### src/rtl/max_net.sv
// Four-input winner-take-all (MaxNet) maximum finder: mutual lateral inhibition
// on fixed-point activations until a single neuron survives.
module max_net #(
   parameter int unsigned FRAC      = 6,
   parameter int unsigned EPS_SHIFT = 3
) (
   input  logic       clk,
   input  logic       rst,
   input  logic       start,
   input  logic [4:0] X1,
   input  logic [4:0] X2,
   input  logic [4:0] X3,
   input  logic [4:0] X4,
   output logic [4:0] max,
   output logic       done
);

   localparam int unsigned IN_W = 5;
   localparam int unsigned A_W  = IN_W + FRAC;
   localparam int unsigned S_W  = A_W + 2;
   localparam int unsigned N    = 4;

   localparam logic [1:0] S_IDLE = 2'd0;
   localparam logic [1:0] S_LOAD = 2'd1;
   localparam logic [1:0] S_ITER = 2'd2;
   localparam logic [1:0] S_FIN  = 2'd3;

   logic [1:0]      state_q, state_d;
   logic [IN_W-1:0] in_q [N];
   logic [IN_W-1:0] in_d [N];
   logic [A_W-1:0]  a_q [N];
   logic [A_W-1:0]  a_d [N];
   logic [N-1:0]    prev_q, prev_d;
   logic [IN_W-1:0] max_q, max_d;
   logic            done_q, done_d;

   logic [N-1:0]    mask_c;
   logic [2:0]      cnt_c;
   logic [S_W-1:0]  total_c;
   logic [S_W-1:0]  s_c [N];
   logic [S_W-1:0]  sh_c [N];
   logic [S_W-1:0]  inh_c [N];
   logic [A_W-1:0]  upd_c [N];

   function automatic logic [1:0] lowest(input logic [N-1:0] m);
      lowest = 2'd0;
      for (int i = N - 1; i >= 0; i--) begin
         if (m[i]) lowest = 2'(i);
      end
   endfunction

   // Inhibition datapath: each neuron is pushed down by eps times the sum of the others
   always_comb begin
      total_c = '0;
      cnt_c   = '0;
      for (int i = 0; i < N; i++) begin
         mask_c[i] = (a_q[i] != '0);
         cnt_c     = cnt_c + 3'(mask_c[i]);
         total_c   = total_c + S_W'(a_q[i]);
      end
      for (int i = 0; i < N; i++) begin
         s_c[i]   = total_c - S_W'(a_q[i]);
         sh_c[i]  = s_c[i] >> EPS_SHIFT;
         // Minimum inhibition of one LSB guarantees progress on small activations
         inh_c[i] = ((s_c[i] != '0) && (sh_c[i] == '0)) ? S_W'(1) : sh_c[i];
         upd_c[i] = (inh_c[i] >= S_W'(a_q[i])) ? '0 : A_W'(S_W'(a_q[i]) - inh_c[i]);
      end
   end

   // Control FSM and next-state for all registers
   always_comb begin
      state_d = state_q;
      prev_d  = prev_q;
      max_d   = max_q;
      done_d  = done_q;
      for (int i = 0; i < N; i++) begin
         in_d[i] = in_q[i];
         a_d[i]  = a_q[i];
      end
      case (state_q)
         S_IDLE: begin
            if (start) state_d = S_LOAD;
         end
         S_LOAD: begin
            in_d[0] = X1;
            in_d[1] = X2;
            in_d[2] = X3;
            in_d[3] = X4;
            a_d[0]  = {X1, {FRAC{1'b0}}};
            a_d[1]  = {X2, {FRAC{1'b0}}};
            a_d[2]  = {X3, {FRAC{1'b0}}};
            a_d[3]  = {X4, {FRAC{1'b0}}};
            prev_d  = '0;
            state_d = S_ITER;
         end
         S_ITER: begin
            if (cnt_c == 3'd1) begin
               max_d   = in_q[lowest(mask_c)];
               done_d  = 1'b1;
               state_d = S_FIN;
            end else if (cnt_c == 3'd0) begin
               // Tied maxima died together; the lowest survivor of the previous step wins
               max_d   = (prev_q != '0) ? in_q[lowest(prev_q)] : '0;
               done_d  = 1'b1;
               state_d = S_FIN;
            end else begin
               for (int i = 0; i < N; i++) a_d[i] = upd_c[i];
               prev_d = mask_c;
            end
         end
         S_FIN: begin
            if (start) begin
               done_d  = 1'b0;
               state_d = S_LOAD;
            end
         end
         default: state_d = S_IDLE;
      endcase
   end

   always_ff @(posedge clk or posedge rst) begin
      if (rst) begin
         state_q <= S_IDLE;
         prev_q  <= '0;
         max_q   <= '0;
         done_q  <= 1'b0;
         for (int i = 0; i < N; i++) begin
            in_q[i] <= '0;
            a_q[i]  <= '0;
         end
      end else begin
         state_q <= state_d;
         prev_q  <= prev_d;
         max_q   <= max_d;
         done_q  <= done_d;
         for (int i = 0; i < N; i++) begin
            in_q[i] <= in_d[i];
            a_q[i]  <= a_d[i];
         end
      end
   end

   assign max  = max_q;
   assign done = done_q;

endmodule

### config.mk
export PLATFORM = ihp-sg13g2
export DESIGN_NAME = max_net
export DESIGN_NICKNAME = d
export VERILOG_FILES = /design/src/rtl/max_net.sv
export SDC_FILE = /design/constraint.sdc
export NUM_CORES = 1
export LEC_CHECK = 0
export BUFFER_PORTS_ARGS = -buffer_cell sg13g2_buf_1
export CORE_ASPECT_RATIO = 0.5
export CORE_MARGIN = 17
export CORE_UTILIZATION = 60
export CTS_BUF_LIST = sg13g2_buf_2
export DETAILED_ROUTE_END_ITERATION = 8
export PLACE_DENSITY_LB_ADDON = 0.2
export SETUP_SLACK_MARGIN = 0.1
export SLEW_MARGIN = 20
export SYNTH_ARGS = -nofsm -noshare
export SYNTH_HDL_FRONTEND = slang
export SYNTH_SLANG_ARGS = --single-unit
### constraint.sdc
create_clock -name clk -period 11.9 [get_ports clk]
set_input_delay 0.595 -clock clk [delete_from_list [all_inputs] [get_ports clk]]
set_output_delay 0.595 -clock clk [all_outputs]
set_load 0.01 [all_outputs]
==> results of run 1 <==
-- synth_stat cells --
cell type,count,area [µm²]
sg13g2_buf_8,5,118
sg13g2_nand4_1,31,337
sg13g2_nand2_2,1,10.9
sg13g2_nand2_1,169,1230
sg13g2_nor3_2,3,49.0
sg13g2_a21oi_2,3,43.5
sg13g2_and3_2,4,50.8
sg13g2_nor2_1,118,856
sg13g2_and3_1,13,165
sg13g2_mux4_1,5,191
sg13g2_xor2_1,31,450
sg13g2_and4_1,8,116
sg13g2_or4_1,5,72.6
sg13g2_nand3b_1,15,191
sg13g2_a221oi_1,33,479
sg13g2_buf_2,39,354
sg13g2_o21ai_1,158,1430
sg13g2_or3_1,17,216
sg13g2_nor4_1,21,229
sg13g2_mux2_1,28,508
sg13g2_a21o_1,40,508
sg13g2_xnor2_1,149,2160
sg13g2_nor3_1,56,508
sg13g2_a22oi_1,38,412
sg13g2_buf_1,131,951
sg13g2_and2_1,31,281
sg13g2_a21oi_1,110,998
sg13g2_inv_1,76,414
sg13g2_nor2b_1,21,191
sg13g2_nor2_2,2,21.8
sg13g2_or2_1,27,245
sg13g2_dfrbpq_1,76,3720
sg13g2_a21o_2,1,14.5
sg13g2_nand2b_1,43,390
sg13g2_nor4_2,3,65.3
sg13g2_nand3_1,53,481
sg13g2_buf_4,13,189
-- routing by layer --
metal / vias up / share of wire [%] / wire length [µm] / track usage, %
Metal1: 5308 / - / - / -
Metal2: 5025 / 43 / 19400 / 28.1
Metal3: 531 / 50 / 22600 / 23.3
Metal4: 18 / 5.9 / 2660 / 0.296
Metal5: - / 0.66 / 297 / 0.220
-- through the flow --
stage | utilization (%) | setup WS, ps | instance area [µm²]
finish | 60.1 | 5500 | 18100
floorplan | - | 7360 | 18700
global placement | 59.5 | 6090 | 17900
global route | 60.1 | 4990 | 18100
detailed placement | 59.5 | 5770 | 17900
CTS | 60.1 | 5710 | 18100
-- registers in the layout, indices dropped and copies added, names as in the netlist --
signal / count
done: 1
in_q: 20
prev_q: 4
a_q: 44
state_q: 2
max: 5
-- cell type report --
cell class / count / area (µm²) / share of cell area (%)
inverters: 76 / 414 / 2.29
flip-flops and latches: 76 / 3720 / 20.6
repair buffers: 118 / 856 / 4.74
multi-input cells: 1237 / 12900 / 71.4
clock inverters: 4 / 21.8 / 0.120
clock buffers: 17 / 154 / 0.853
-- worst register-to-register path, delay by kind of cell (launching register included) --
family          cells  stage delay, ps
compound gates     15            3280
simple gates       11            1870
xor+xnor            2             480
flops               1             280
buf+inv             1             180
mux                 1             160
-- worst max path at each step --
stage,start,cells after the start,to,slack [ps]
floorplan,a_q[24],39,a_q[23],7360
finish,a_q[24],30,a_q[23],5500
detailed placement,a_q[24],30,a_q[23],5770
CTS,a_q[24],30,a_q[23],5710
global placement,a_q[24],30,a_q[23],6090
global route,a_q[24],30,a_q[23],4990
-- logic make-up (layout without fill, tap and decap cells) --
logic type      after synthesis  after routing  synth area share, %
xor+xnor                    180            180                 14.0
simple gates                641            641                 30.6
buf+inv                     264            215                 10.9
flops                        76             76                 20.0
compound gates              383            383                 20.8
mux                          33             33                 3.75
==> results by stage, run 1 <==
Synthesis:
- Averaged over all synthesized cells, the footprint is 11.8 µm².
- The cell area after synthesis is 18,700 µm².
- After synthesis, the netlist uses 37 different library cells.
- The number of instances in the synthesized netlist is 1,577.
- The sequential element share of the synthesized area is 20.0%.
- The number of flip-flops and latches in the synthesized netlist is 76.
- The number of nets in the synthesized netlist is 1,600.
- The number of warning messages in the yosys log is 1.

Layout:
- In the layout the commonest cells are 169 x sg13g2_nand2_1, 158 x sg13g2_o21ai_1, 149 x sg13g2_xnor2_1, 118 x sg13g2_nor2_1, 118 x sg13g2_buf_1.
- Compared with the post-synthesis result, the final layout area differs by -3.10%.
- Fill cells in the final layout number 1,740.
- The share of layout cells above drive strength 1 is 2.23%.
- The leading cell type in the layout, fill and taps excluded is sg13g2_nand2_1.
- The finished layout holds 1,528 standard cells, fillers aside.
- At the end of the flow, the number of nets in the layout was approximately 1,500.
- The final antenna diode count is 0.

Place:
- The number of port buffers is 28.
- The placed wire-length estimate after detailed placement is 36.7 mm.
- Routability-driven placement finished with a final weighted congestion of around 0.53.
- The placed cell count is 1,507.

Floorplanning:
- For this design the top-level I/O count stands at 29.
- The vertical die dimension is around 160 µm.
- The die width is 283 µm.
- The area of the core is 30,100 µm².
- Tap insertion was completed with 0 tapcells.
- In this run the core area contains 32 standard-cell rows.
- The floorplan step defined a die boundary enclosing 45,000 µm².
- Once the floorplan was initialized, standard cells occupied 62.0% of the core.

Worst setup path:
- The worst reg2reg path startpoint is a_q[24].
- STA classifies the critical path startpoint as a register.
- The family of cells with the greatest summed delay on the critical path is compound AO/OA/AOI/OAI gates.
- The nature of the critical path endpoint is a register.
- The maximum single-stage delay on the critical path is 390 ps.
- The slack of the worst reg-to-reg path is 5500 ps.
- The startpoint-to-endpoint class of the critical path is register to register.
- The largest individual stage delay along the critical path comes from the cell sg13g2_a221oi_1.
- Together, buffers and inverters on the worst path number 1.
- Data on the critical path is required at its endpoint by 12,110 ps.
- At the worst endpoint, the arrival time is approximately 6600 ps.
- The worst register-to-register path ends at a_q[23].
- Of all nets on the critical path, the largest fanout is 8.
- Measured in cells, the most critical reg-to-reg path has a length of 30.

Detailed routing:
- The post-detailed-routing wire length is between 40 and 50 mm.
- Using the TritonRoute via totals, the vias-per-cell ratio works out to 7.12.
- The number of iterations in the first detailed-routing pass is 5.
- The routed layout has 10,900 vias.
- The iteration-0 DRC count of the detailed router is 762.
- The number of remaining DRC errors is 0.
- Dividing the detail-routed wire length by the instance count gives between 20 and 30 µm.
- The detail route stage leaves a number of antenna-violating nets equal to 0.

Worst hold path:
- The number of cells traversed by the worst hold path is 2.
- The kind of path behind the tightest hold check is register to register.
- The worst hold path terminates at done.
- The startpoint identified for the worst hold timing path is done.

GRT:
- The maximum number of pins on one net before global-route repair is 17.
- The number of global-route vias before repair came to 10,300.
- In the global route stage, overall resource usage came out at 12.9%.
- The total overflow left after global routing is 0.
- The wire length of the first global-routing pass is 69.1 mm.
- The initial antenna violation count is 0.

STA:
- Adding up every negative setup slack in the final design gives 0 ps.
- The final hold slack is around 310 ps.
- The number of max-fanout violations in the final report is 1.
- Derived from the worst setup path, the maximum achievable clock frequency is around 0.16 GHz.
- Headroom to the max-slew limit came out at 77.1%.
- The minimum clock period after layout is between 6000 and 7000 ps.
- The clock skew is between 30 and 40 ps.
- The period utilization is 53.8%.
- The number of slew-limit violations in the final report is 0.
- The number of endpoints with negative hold slack in the final report came to 0.
- Setup repair after global routing left no endpoint under its margin.
- The slew of the pin with the lowest slew margin is 575 ps.
- Setup violations remaining at the end of the flow were counted as 0.

CTS:
- The clock root buffer master is sg13g2_buf_2.
- The total number of H-tree levels is 4.
- The clock passes through at most 2 buffers.
- Once the clock tree was built, the setup fixing pass inserted 0 buffers.
- Buffers inserted during clock tree synthesis total 17.
- The TritonCTS clock tree is done.
- Clock-pin slew was measured on the worst setup and hold paths at 70 ps.
- The number of hold buffers added after CTS is 0.
- The source-to-sink clock delay at the later pin of the worst-skew pair is 360 ps.
- Gates resized during post-CTS repair numbered 0.
- The clock drives 76 sinks.

Run:
- The number of maximum-capacitance constraint violations is 0.

Status:
- The checks that failed: max-fanout violations.
- The flow ran to the end, but the final reports show violations.
Power of run 1 is not shown: default switching activity piles up to over one toggle a cycle in this logic, so the estimate is an artifact.
==> run 2, diff against run 1 <==
Clock period 11.9 ns to 6.6 ns, I/O delays scaled along.
==> results by stage, run 2 (synthesized netlist as in run 1, its figures left out) <==
Detailed routing:
- The number of remaining DRC errors is 0 (unchanged).
- The routed length on Metal4 is 2.46 mm (-7.2%).
- The number of nets still failing antenna checks after routing is 0 (unchanged).
- The per-cell routed wire length came to 29.4 µm (about the same).
- The number of iterations in the first detailed-routing pass is 5 (unchanged).
- The via density per instance was 7.17 (+0.71%).
- The wire length on Metal3 was 22.0 mm (-2.7%).
- The overall via count from detail_route is 11,000 (+1.4%).
- The iteration-0 DRC count of the detailed router came to 841 (+10%).
- The total routed wire length on the Metal2 layer was 19.7 mm (+1.5%).
- The post-detailed-routing wire length is 45.2 mm (+0.71%).

Floorplanning:
- The area of the core came to 30,100 µm² (unchanged).
- The area of the die was 45,000 µm² (unchanged).
- The vertical die dimension is 159 µm (unchanged).
- The tap cell count came to 0 (unchanged).
- The number of I/O pins was 29 (unchanged).
- The initial cell density of the core is 62.0% (unchanged).
- The number of placement rows is 32 (unchanged).
- The die width came to 283 µm (unchanged).

STA:
- The final setup violation count is 0 (unchanged).
- The number of slew-limit violations in the final report is 0 (unchanged).
- Setup repair after global routing left no endpoint under its margin.
- The remaining max-slew budget at the tightest pin was 80.9% (+3.8 points).
- The clock skew is 25.2 ps (-14.5 ps).
- The number of max-fanout violations in the final report is 1 (unchanged).
- The minimum clock period after layout was 6100 ps (-302 ps).
- The aggregate negative setup slack is 0 ps (unchanged).
- The period utilization is 92.4% (+39 points).
- The number of endpoints with negative hold slack in the final report was 0 (unchanged).
- The slew of the pin with the lowest slew margin is 479 ps (-96.0 ps).
- The maximum achievable frequency is 0.164 GHz (+5.0%).

GRT:
- The maximum number of pins on one net before global-route repair was 17 (unchanged).
- The all-layer global routing usage was 13.0% (+0.15 points).
- The initial antenna violation count is 0 (unchanged).
- The leftover overflow at the end of global routing was 0 (unchanged).
- The number of global-route vias before repair came to 10,400 (+1.4%).
- The wire length of the first global-routing pass is 69.8 mm (+0.92%).

CTS:
- The TritonCTS clock tree is done.
- The maximum buffer depth of the clock tree came to 2 (unchanged).
- The number of hold buffers added after CTS is 0 (unchanged).
- The total number of H-tree levels was 4 (unchanged).
- The clock sink total is 76 (unchanged).
- The source-to-sink clock delay at the later pin of the worst-skew pair came to 340 ps (-20 ps).
- The cell sitting at the root of the clock tree is a sg13g2_buf_2.
- The clock-pin slew on the worst setup and hold paths came to 90 ps (+20 ps).
- The number of buffers inserted during clock tree synthesis is 17 (unchanged).

Status:
- The checks that failed: max-fanout violations.
- The run finished, with violations left.

Worst setup path:
- The worst endpoint required time is 6830 ps (-5280 ps).
- The maximum single-stage delay on the critical path is 390 ps (about the same).
- The startpoint-to-endpoint class of the critical path is register to register.
- The kind of start point of the critical path is a register.
- Among the stages of the critical path, the cell type that occurs most often is sg13g2_o21ai_1.
- The nature of the critical path endpoint is a register.
- The maximum fanout along the worst path is 8 (unchanged).
- On the critical path, the stage with the largest delay is an instance of sg13g2_a221oi_1.
- The arrival time of data at the critical path endpoint was 6330 ps (-280 ps).

Place:
- The weighted congestion reported at the end of routability-driven placement came to 0.538 (+0.96%).
- The placed wire-length estimate after detailed placement was 37.0 mm (+0.66%).
- The number of port buffers is 28 (unchanged).

Layout:
- The share of layout cells above drive strength 1 is 2.28% (+0.051 points).
- The top cell types in the final layout, fill and taps aside, are 169 x sg13g2_nand2_1, 158 x sg13g2_o21ai_1, 149 x sg13g2_xnor2_1, 127 x sg13g2_buf_1, 118 x sg13g2_nor2_1.
- The net total in the final layout is 1,559 (+0.65%).
- The utilization after layout came to 60.3% (+0.25 points).
- The flip-flop count of the largest register after layout is 44 (unchanged).
- The final antenna diode count was 0 (unchanged).
- The register name with the most flops is a_q.
- Compared with the post-synthesis result, the final layout area differs by -2.70%.
- The leading cell type in the layout, fill and taps excluded is sg13g2_nand2_1.
- The fill cell total of the finished layout was 1,709 (-1.8%).

Worst hold path:
- The kind of path behind the tightest hold check is input pin to register.

Run:
- The number of maximum-capacitance constraint violations came to 0 (unchanged).
[run 2: changes by cell type in the layout (fill, tap and decap cells not counted), sizes merged]
cell,previous run,this run
buf,135,145
[run 2: final timing paths]
check	slack, ps	to	start	depth (start not counted)
worst max-delay path	500	a_q[6]	a_q[24]	31
worst min-delay path	170	in_q[9]	X3[4]	3
worst max register to register	500	a_q[6]	a_q[24]	31
worst min register to register	310	done	done	2
max in group asynchronous	4930	a_q[14]	rst	8
min in group asynchronous	250	in_q[7]	rst	2
[run 2: worst max-delay path, delay by kind of cell, from the launching register on]
family / cells / cell delay (ps)
flip-flops: 1 / 280
buffers and inverters: 2 / 330
AO/OA/AOI/OAI: 14 / 2500
AND/OR/NAND/NOR: 11 / 1990
XOR/XNOR: 3 / 740
multiplexers: 1 / 160
[run 2: what timing repair did]
action	in CTS	in global routing
resized for setup	0	0
setup buffers	0	6
endpoints found under the setup margin	0	25
hold endpoints to repair	0	0
[run 2: layer usage]
metal   up-vias  track usage (%)  part of all wire [%]
Metal5        -            0.928                   2.5
Metal4       57            0.249                   5.4
Metal3      521             23.0                    49
Metal2     5132             28.3                    43
Metal1     5321                -                     -
[run 2: through the flow]
step                hold WS, ps  cells  setup slack [ps]  area, µm²
floorplan                   274   1577              2060      18700
global placement            286   1511               708      17900
detailed placement          290   1511               475      17900
CTS                         148   1532               437      18100
global route                127   1538              55.1      18100
finish                      172   1538               503      18100
[run 2: cell type report]
cell class	count	area, µm²	share of cell area (%)
clock buffer	17	154	0.850
clock inverter	4	21.8	0.120
inverter	76	414	2.28
multi-input combinational	1237	12900	71.1
sequential	76	3720	20.5
timing repair buffer	128	931	5.13
Power of run 2 is left out for the same reason.
==> run 3, diff against run 2 <==
Settings changed: CORE_MARGIN 17 to 18.
==> results by stage, run 3 (synthesized netlist as in run 1, its figures left out) <==
Status:
- The flow ran to the end, but the final reports show violations.
- The checks that failed: max-fanout violations.

STA:
- The number of max-fanout violations in the final report came to 1 (unchanged).
- The aggregate negative setup slack is 0 ps (unchanged).
- The clock skew is 15.6 ps (-9.52 ps).
- The remaining max-slew budget at the tightest pin is 78.5% (-2.4 points).
- The period utilization is 90.2% (-2.2 points).
- The maximum achievable frequency is 0.168 GHz (+2.4%).
- The number of slew-limit violations in the final report is 0 (unchanged).
- The final setup violation count came to 0 (unchanged).
- The slack of the critical path is 646 ps (+143 ps).
- Setup repair after global routing left no endpoint under its margin.
- The slew of the pin with the lowest slew margin came to 538 ps (+59.2 ps).
- The minimum clock period after layout is 5950 ps (-143 ps).
- The number of endpoints with negative hold slack in the final report is 0 (unchanged).

Worst setup path:
- The maximum fanout along the worst path is 8 (unchanged).
- The critical register-to-register path endpoint is a_q[23].
- The worst reg2reg path startpoint is a_q[0].
- The most critical setup path has its startpoint at a_q[0].
- The end point of the critical path is a_q[23].
- STA classifies the critical path endpoint as a register.
- The arrival time of data at the critical path endpoint is 6170 ps (-160 ps).
- The number of cells traversed by the worst register-to-register path is 34 (+9.7%).
- The count of buffering cells on the critical path with inverters included is 5 (+3).
- The kind of start point of the critical path is a register.
- The family of cells with the greatest summed delay on the critical path is compound AO/OA/AOI/OAI gates.
- The worst endpoint required time is 6820 ps (about the same).
- For this design, the slowest cell found on the critical path is sg13g2_and2_1.
- The number of logic stages on the critical path including buffering was 34 (+9.7%).
- The cell with the most instances on the worst path is sg13g2_o21ai_1.
- The maximum single-stage delay on the critical path was 310 ps (-80 ps).
- The slack of the worst reg-to-reg path came to 650 ps (+140 ps).
- The worst setup path is of the register to register kind.

Layout:
- The net total in the final layout is 1,557 (-0.13%).
- The share of layout cells above drive strength 1 is 2.41% (+0.13 points).
- The combined flip-flop and latch cell area is 3720 µm² (unchanged).
- Leaving out fill and tap cells, the most frequent cell in the layout is sg13g2_nand2_1.
- Ranked by flip-flop count, first place goes to a_q.
- The final antenna diode count is 0 (unchanged).
- The flip-flop count of the largest register after layout is 44 (unchanged).
- The growth of design area from synthesis to finish is -2.76% (about the same).
- The fill cell total of the finished layout came to 1,718 (+0.53%).
- In the layout the commonest cells are 169 x sg13g2_nand2_1, 158 x sg13g2_o21ai_1, 149 x sg13g2_xnor2_1, 123 x sg13g2_buf_1, 118 x sg13g2_nor2_1.
- The multi-input gate area in the final layout is 12,900 µm² (unchanged).

CTS:
- The clock root buffer master is sg13g2_buf_2.
- The total number of H-tree levels was 4 (unchanged).
- The maximum buffer depth of the clock tree is 2 (unchanged).
- The number of hold buffers added after CTS was 0 (unchanged).
- The clock sink total is 76 (unchanged).
- The source-to-sink clock delay at the later pin of the worst-skew pair was 340 ps (about the same).
- The clock-pin slew on the worst setup and hold paths is 80 ps (about the same).
- The number of buffers inserted during clock tree synthesis is 17 (unchanged).
- TritonCTS built the clock tree.

GRT:
- The leftover overflow at the end of global routing was 0 (unchanged).
- The maximum number of pins on one net before global-route repair is 17 (unchanged).
- The initial antenna violation count is 0 (unchanged).
- The number of global-route vias before repair was 10,300 (-0.86%).
- The all-layer global routing usage was 12.9% (-0.098 points).
- The wire length of the first global-routing pass is 70.0 mm (+0.37%).

Run:
- The number of maximum-capacitance constraint violations is 0 (unchanged).

Detailed routing:
- The post-detailed-routing wire length was 45.5 mm (+0.69%).
- The iteration-0 DRC count of the detailed router is 925 (+10%).
- The overall via count from detail_route came to 11,000 (-0.24%).
- The total routed wire length on the Metal2 layer is 20.0 mm (+1.5%).
- The wire length on Metal3 was 22.5 mm (+2.7%).
- The number of remaining DRC errors is 0 (unchanged).
- The number of nets still failing antenna checks after routing is 0 (unchanged).
- The per-cell routed wire length came to 29.6 µm (+0.82%).
- The via density per instance came to 7.16 (-0.11%).
- The number of iterations in the first detailed-routing pass was 5 (unchanged).
- The routed length on Metal4 is 2.67 mm (+8.2%).

Floorplanning:
- The vertical die dimension came to 161 µm (+1.3%).
- The area of the die was 45,800 µm² (+2.0%).
- The tap cell count is 0 (unchanged).
- The number of placement rows is 32 (unchanged).
- The number of I/O pins is 29 (unchanged).
- The die width is 285 µm (+0.71%).
- The initial cell density of the core is 62.0% (unchanged).
- The area of the core is 30,100 µm² (unchanged).

Place:
- The placed wire-length estimate after detailed placement is 37.4 mm (+1.2%).
- The weighted congestion reported at the end of routability-driven placement came to 0.565 (+5.1%).
- The number of port buffers is 28 (unchanged).
- The pre-CTS setup slack is 551 ps (+75.9 ps).

Worst hold path:
- The tightest min-delay check is of the input pin to register type.
-- run 3: metal layers --
metal   vias up  part of all wire (%)  global-route usage (%)
Metal3      532                    50                    23.1
Metal2     5107                    44                    28.6
Metal1     5330                     -                       -
Metal5        -                  0.77                   0.158
Metal4       36                   5.9                   0.332
-- run 3: repair_timing --
item                                    CTS  global route
endpoints found under the setup margin    0            16
resized for setup                         0             0
setup buffers                             0             4
-- run 3: how the worst min path moves through the flow --
stage,from,end,cells past startpoint
detailed placement,done,done,2
global placement,done,done,2
CTS,X1[3],in_q[18],3
floorplan,in_q[18],in_q[18],2
global route,X1[2],in_q[17],2
finish,X1[3],in_q[18],3
-- run 3: cell type report --
type	instances	area share (%)
Multi-Input combinational cell	1237	71.1
Timing Repair Buffer	126	5.07
Sequential cell	76	20.5
Inverter	76	2.28
Clock buffer	17	0.850
Clock inverter	4	0.120
-- run 3: worst register-to-register path, delay by kind of cell, from the launching register on --
kind,cells,stage delay [ps]
AND/OR/NAND/NOR,12,1920
buffers and inverters,5,760
flip-flops,1,240
AO/OA/AOI/OAI,16,2830
multiplexers,1,110
-- run 3: stage by stage --
step	instance area (µm²)	hold slack (ps)	instances	util (%)
final	18100	187	1536	60.3
after global routing	18100	150	1536	60.3
after CTS	18100	165	1532	60.2
after detailed placement	17900	288	1511	59.6
after global placement	17900	281	1511	59.6
after floorplan	18700	274	1577	-
Power of run 3 is left out for the same reason.
